File: config.mk
export PLATFORM = asap7
export DESIGN_NAME = mvau_weight_loader
export DESIGN_NICKNAME = d
export VERILOG_FILES = /design/src/rtl/mvau_weight_loader_pkg.sv /design/src/rtl/mvau_weight_loader.sv
export SDC_FILE = /design/constraint.sdc
export NUM_CORES = 1
export LEC_CHECK = 0
export BUFFER_PORTS_ARGS = -buffer_cell BUFx2_ASAP7_75t_R
export CELL_PAD_IN_SITES_DETAIL_PLACEMENT = 0
export CELL_PAD_IN_SITES_GLOBAL_PLACEMENT = 1
export CORE_ASPECT_RATIO = 1.1
export CORE_UTILIZATION = 45
export CORNER = BC
export DETAILED_ROUTE_END_ITERATION = 16
export GPL_ROUTABILITY_DRIVEN = 0
export PLACE_DENSITY_LB_ADDON = 0.1
export SLEW_MARGIN = 15
export SYNTH_ARGS = -nofsm -noshare
export SYNTH_HDL_FRONTEND = slang
export SYNTH_SLANG_ARGS = --single-unit
File: constraint.sdc
# times in ps, capacitances in fF
create_clock -name aclk -period 390 [get_ports aclk]
set_input_delay 19.5 -clock aclk [delete_from_list [all_inputs] [get_ports aclk]]
set_output_delay 19.5 -clock aclk [all_outputs]
set_load 3 [all_outputs]
File: src/rtl/mvau_weight_loader_pkg.sv
// mvau_weight_loader_pkg: shared state type and counter-width helper for the weight loader
package mvau_weight_loader_pkg;
  typedef enum logic [1:0] {IDLE, LOAD, DONE} state_e;
  function automatic int cnt_bw(input int n);
    return (n > 1) ? $clog2(n) : 1;
  endfunction
endpackage

File: src/rtl/mvau_weight_loader.sv
// mvau_weight_loader: steers a weight stream into PE memories, address-major / PE-minor
module mvau_weight_loader #(
  parameter int SIMD         = 2,
  parameter int TW           = 1,
  parameter int PE           = 2,
  parameter int WMEM_DEPTH   = 4,
  parameter int WMEM_ADDR_BW = 4
) (
  input  logic                    aclk,
  input  logic                    areset,
  input  logic                    start,
  input  logic [SIMD*TW-1:0]      in_wgt_tdata,
  input  logic                    in_wgt_tvalid,
  output logic                    in_wgt_tready,
  output logic [PE-1:0]           wmem_we,
  output logic [WMEM_ADDR_BW-1:0] wmem_waddr,
  output logic [SIMD*TW-1:0]      wmem_wdata,
  output logic                    busy,
  output logic                    done
);
  import mvau_weight_loader_pkg::*;
  localparam int PCW = cnt_bw(PE);
  state_e state_q, state_d;
  logic [PCW-1:0] pe_cnt_q, pe_cnt_d;
  logic [WMEM_ADDR_BW-1:0] addr_cnt_q, addr_cnt_d, waddr_q, waddr_d;
  logic [PE-1:0] we_q, we_d;
  logic [SIMD*TW-1:0] wdata_q, wdata_d;
  logic hs, pe_wrap, last;
  // addr_cnt parks at WMEM_DEPTH-1 on the last word instead of wrapping
  always_comb begin
    hs = state_q == LOAD && in_wgt_tvalid;
    pe_wrap = pe_cnt_q == PCW'(PE - 1);
    last = hs && pe_wrap && addr_cnt_q == WMEM_ADDR_BW'(WMEM_DEPTH - 1);
    state_d = state_q == IDLE ? (start ? LOAD : IDLE) : state_q == LOAD ? (last ? DONE : LOAD) : IDLE;
    pe_cnt_d = state_q == IDLE ? '0 : hs ? (pe_wrap ? '0 : pe_cnt_q + PCW'(1)) : pe_cnt_q;
    addr_cnt_d = state_q == IDLE ? '0 : (hs && pe_wrap && !last) ? addr_cnt_q + WMEM_ADDR_BW'(1) : addr_cnt_q;
    we_d = hs ? PE'(1) << pe_cnt_q : '0;
    waddr_d = hs ? addr_cnt_q : waddr_q;
    wdata_d = hs ? in_wgt_tdata : wdata_q;
  end
  always_ff @(posedge aclk or posedge areset) begin
    if (areset) begin
      state_q <= IDLE;
      pe_cnt_q <= '0;
      addr_cnt_q <= '0;
      we_q <= '0;
      waddr_q <= '0;
      wdata_q <= '0;
    end else begin
      state_q <= state_d;
      pe_cnt_q <= pe_cnt_d;
      addr_cnt_q <= addr_cnt_d;
      we_q <= we_d;
      waddr_q <= waddr_d;
      wdata_q <= wdata_d;
    end
  end
  assign in_wgt_tready = state_q == LOAD;
  assign busy = state_q != IDLE;
  assign done = state_q == DONE;
  assign wmem_we = we_q;
  assign wmem_waddr = waddr_q;
  assign wmem_wdata = wdata_q;
endmodule

==> flow_metrics.tcl <==
set metrics [dict create \
    drv_slew 0 \
    clockRootBuffer "BUFx2" \
    cp-start-kind "flop" \
    critical_path_class "reg2reg" \
    grt_start_max_net_pins 16 \
    ff2ff_path_depth 4 \
    rrSetupSlack_ps 219 \
    crit_chain "INVx2 > AND3x1 > AND2x2 > OR2x2" \
    r2r_end "pe_cnt_q" \
    finalNonFillerCells 141 \
    synth_top_area_cell "DFFASRHQNx1" \
    synthTopCellsByArea "DFFASRHQNx1, OA21x2, NAND2x1" \
    p_leak_nw 6.12 \
    slowest_delay_ps 58 \
    synth-seq-area-share 0.529 \
    antenna_left 0 \
    gr-max-usage-layer "M2" \
    finalPower_mw 0.258 \
    final.setup.worst_slack_ps 219 \
    layout_common_cells "BUFx2, DFFASRHQNx1, TIEHIx1, INVx1" \
    rsz0062_at_grt "false" \
    drive_gt1_frac 0.371 \
    endpoint "pe_cnt_q" \
    cp.depth 4 \
    worst-path-buf-inv 1 \
    clock_skew_ps 1.86 \
    status "finished, final reports clean" \
    htreeDepth 1 \
    ir_worst_vdd_uv 5400 \
    dp.cells 136 \
    ios 17 \
    initial_core_util 0.482 \
    arrival_ps 192 \
    setup_viol 0 \
    max_cap_violations 0 \
    stdcell_area_sq_um 13.5 \
    m4_usage 0.0202 \
    post_drt_wl_per_cell_um 1.22 \
    final-seq-area_sq_um 5.69 \
    drtIter0Drc 7 \
    dp_slack_ps 221 \
    fp.dieH_um 7.13 \
    final_nets 112 \
    power_density_nw_per_um2 19200 \
    postCtsSetupRepairBufs 0 \
    period_needed_ps 171 \
    num_rows 18 \
    crit_family "simple AND/OR/NAND/NOR gates" \
    synth_area_sq_um 10.7 \
    post-route-drc-count 0 \
    avgViaCountPerCell 5.07 \
    use_m2 0.102 \
    cp_slowest_cell "DFFASRHQNx1" \
    place_area_sq_um 13.1 \
    path_clk_slew_ps 19 \
    timing.rr.start "state_q[0]" \
    ys_ff_latch 15 \
    endpoint_kind "flop" \
    mostFrequentLayoutCell "BUFx2" \
    tightestPinTransition_ps 92.8 \
    syn_to_final_growth_pct 25.5 \
    dieArea_sq_um 47.4 \
    slew_headroom 0.710 \
    avgSynthCellArea_sq_um 0.145 \
    diodes 0 \
    hold_viol 0 \
    dp_hpwl_um 125 \
    cp.required_ps 411 \
    cts.sink_count 15 \
    filler_cell_count 139 \
    cts_tree "built" \
    startpoint "state_q[0]" \
    die_w_um 6.66 \
    grt_overflow 0 \
    ys_warn_count 1 \
    wl_um 172 \
    cts_buffers 3 \
    worst-path-max-fanout 11 \
    clk_latency_ps 31 \
    ys_types 23 \
    drt_pre_antenna_iters 2 \
    cts.path.max_buffers 2 \
    io_buffers 16 \
    holdCritPathClass "in2async" \
    timing.final.crit_share 0.439 \
    finalSetupTns_ps 0 \
    coreArea_sq_um 22.3 \
    syn_inst 74 \
    num_vias 715 \
    cts_resized 0 \
    multiInputGateArea_sq_um 3.88 \
    grt_pass1_vias 698 \
    synth_top_area_share 0.529 \
    use_m3 0.0973 \
    grt_use_total 0.0521 \
    fmax_mhz 5840 \
    grt_pass1_wl_um 297 \
]
-- cells by family after synthesis --
| group | share of synthesized area |
|---|---|
| buffers and inverters | 0.106 |
| other | 0.00407 |
| flip-flops | 0.529 |
| XOR/XNOR | 0.0163 |
| AO/OA/AOI/OAI | 0.121 |
| AND/OR/NAND/NOR | 0.224 |
-- synthesized netlist by cell type --
master	n
OA21x2	7
OR2x2	3
OR3x1	2
BUFx6f	2
OA211x2	1
AND2x2	4
OR5x1	1
XNOR2x1	1
BUFx3	1
AND3x1	3
INVx1	13
AO32x1	1
TIEHIx1	1
AND4x1	2
AOI21x1	2
NAND2x1	7
AND2x4	1
BUFx2	1
DFFASRHQNx1	15
OR4x1	1
OAI21x1	1
NOR2x1	2
INVx2	2
-- worst min-delay path by stage --
stage	start	to	depth (start not counted)
after floorplan	start	state_q[0]	2
after global placement	start	state_q[0]	3
after detailed placement	start	state_q[0]	3
after CTS	areset	wmem_wdata[1]	2
after global routing	areset	wmem_waddr[2]	2
final	areset	wmem_waddr[3]	2
-- what timing repair did --
item	4_1_cts	5_1_grt
endpoints found under the hold margin	1	0
hold buffers	1	0
setup endpoints to repair	0	0
-- flip-flops by register name (all words and copies together) (netlist names) --
| signal | count |
|---|---|
| wmem_we | 2 |
| addr_cnt_q | 4 |
| pe_cnt_q | 1 |
| wmem_waddr | 4 |
| state_q | 2 |
| wmem_wdata | 2 |
-- layout make-up --
cell class / count / area share
Inverter: 15 / 0.0508
Clock buffer: 4 / 0.0216
Tie cell: 15 / 0.0486
Multi-Input combinational cell: 39 / 0.288
Timing Repair Buffer: 17 / 0.0919
Tap cell: 36 / 0.0778
Sequential cell: 15 / 0.422
-- metrics by stage --
step                      utilization  hold slack [ps]
after global placement          0.588             36.6
after detailed placement        0.588             36.3
after floorplan                     -             21.5
final                           0.605             5.46
after global routing            0.605             7.09
after CTS                       0.605             6.38
-- power by group --
group | total, mW | switching (mW) | internal, mW
combinational | 0.122 | 0.0660 | 0.0555
sequential | 0.105 | 0.0182 | 0.0867
clock | 0.0318 | 0.0182 | 0.0137
total | 0.258 | 0.102 | 0.156
-- metal layers --
metal	routed length, um	share of wire
M2	63	0.37
M3	79	0.46
M4	17	0.099
M5	10	0.058
M6	0	0
M7	0	0
Power figures use the tool's default switching activity.
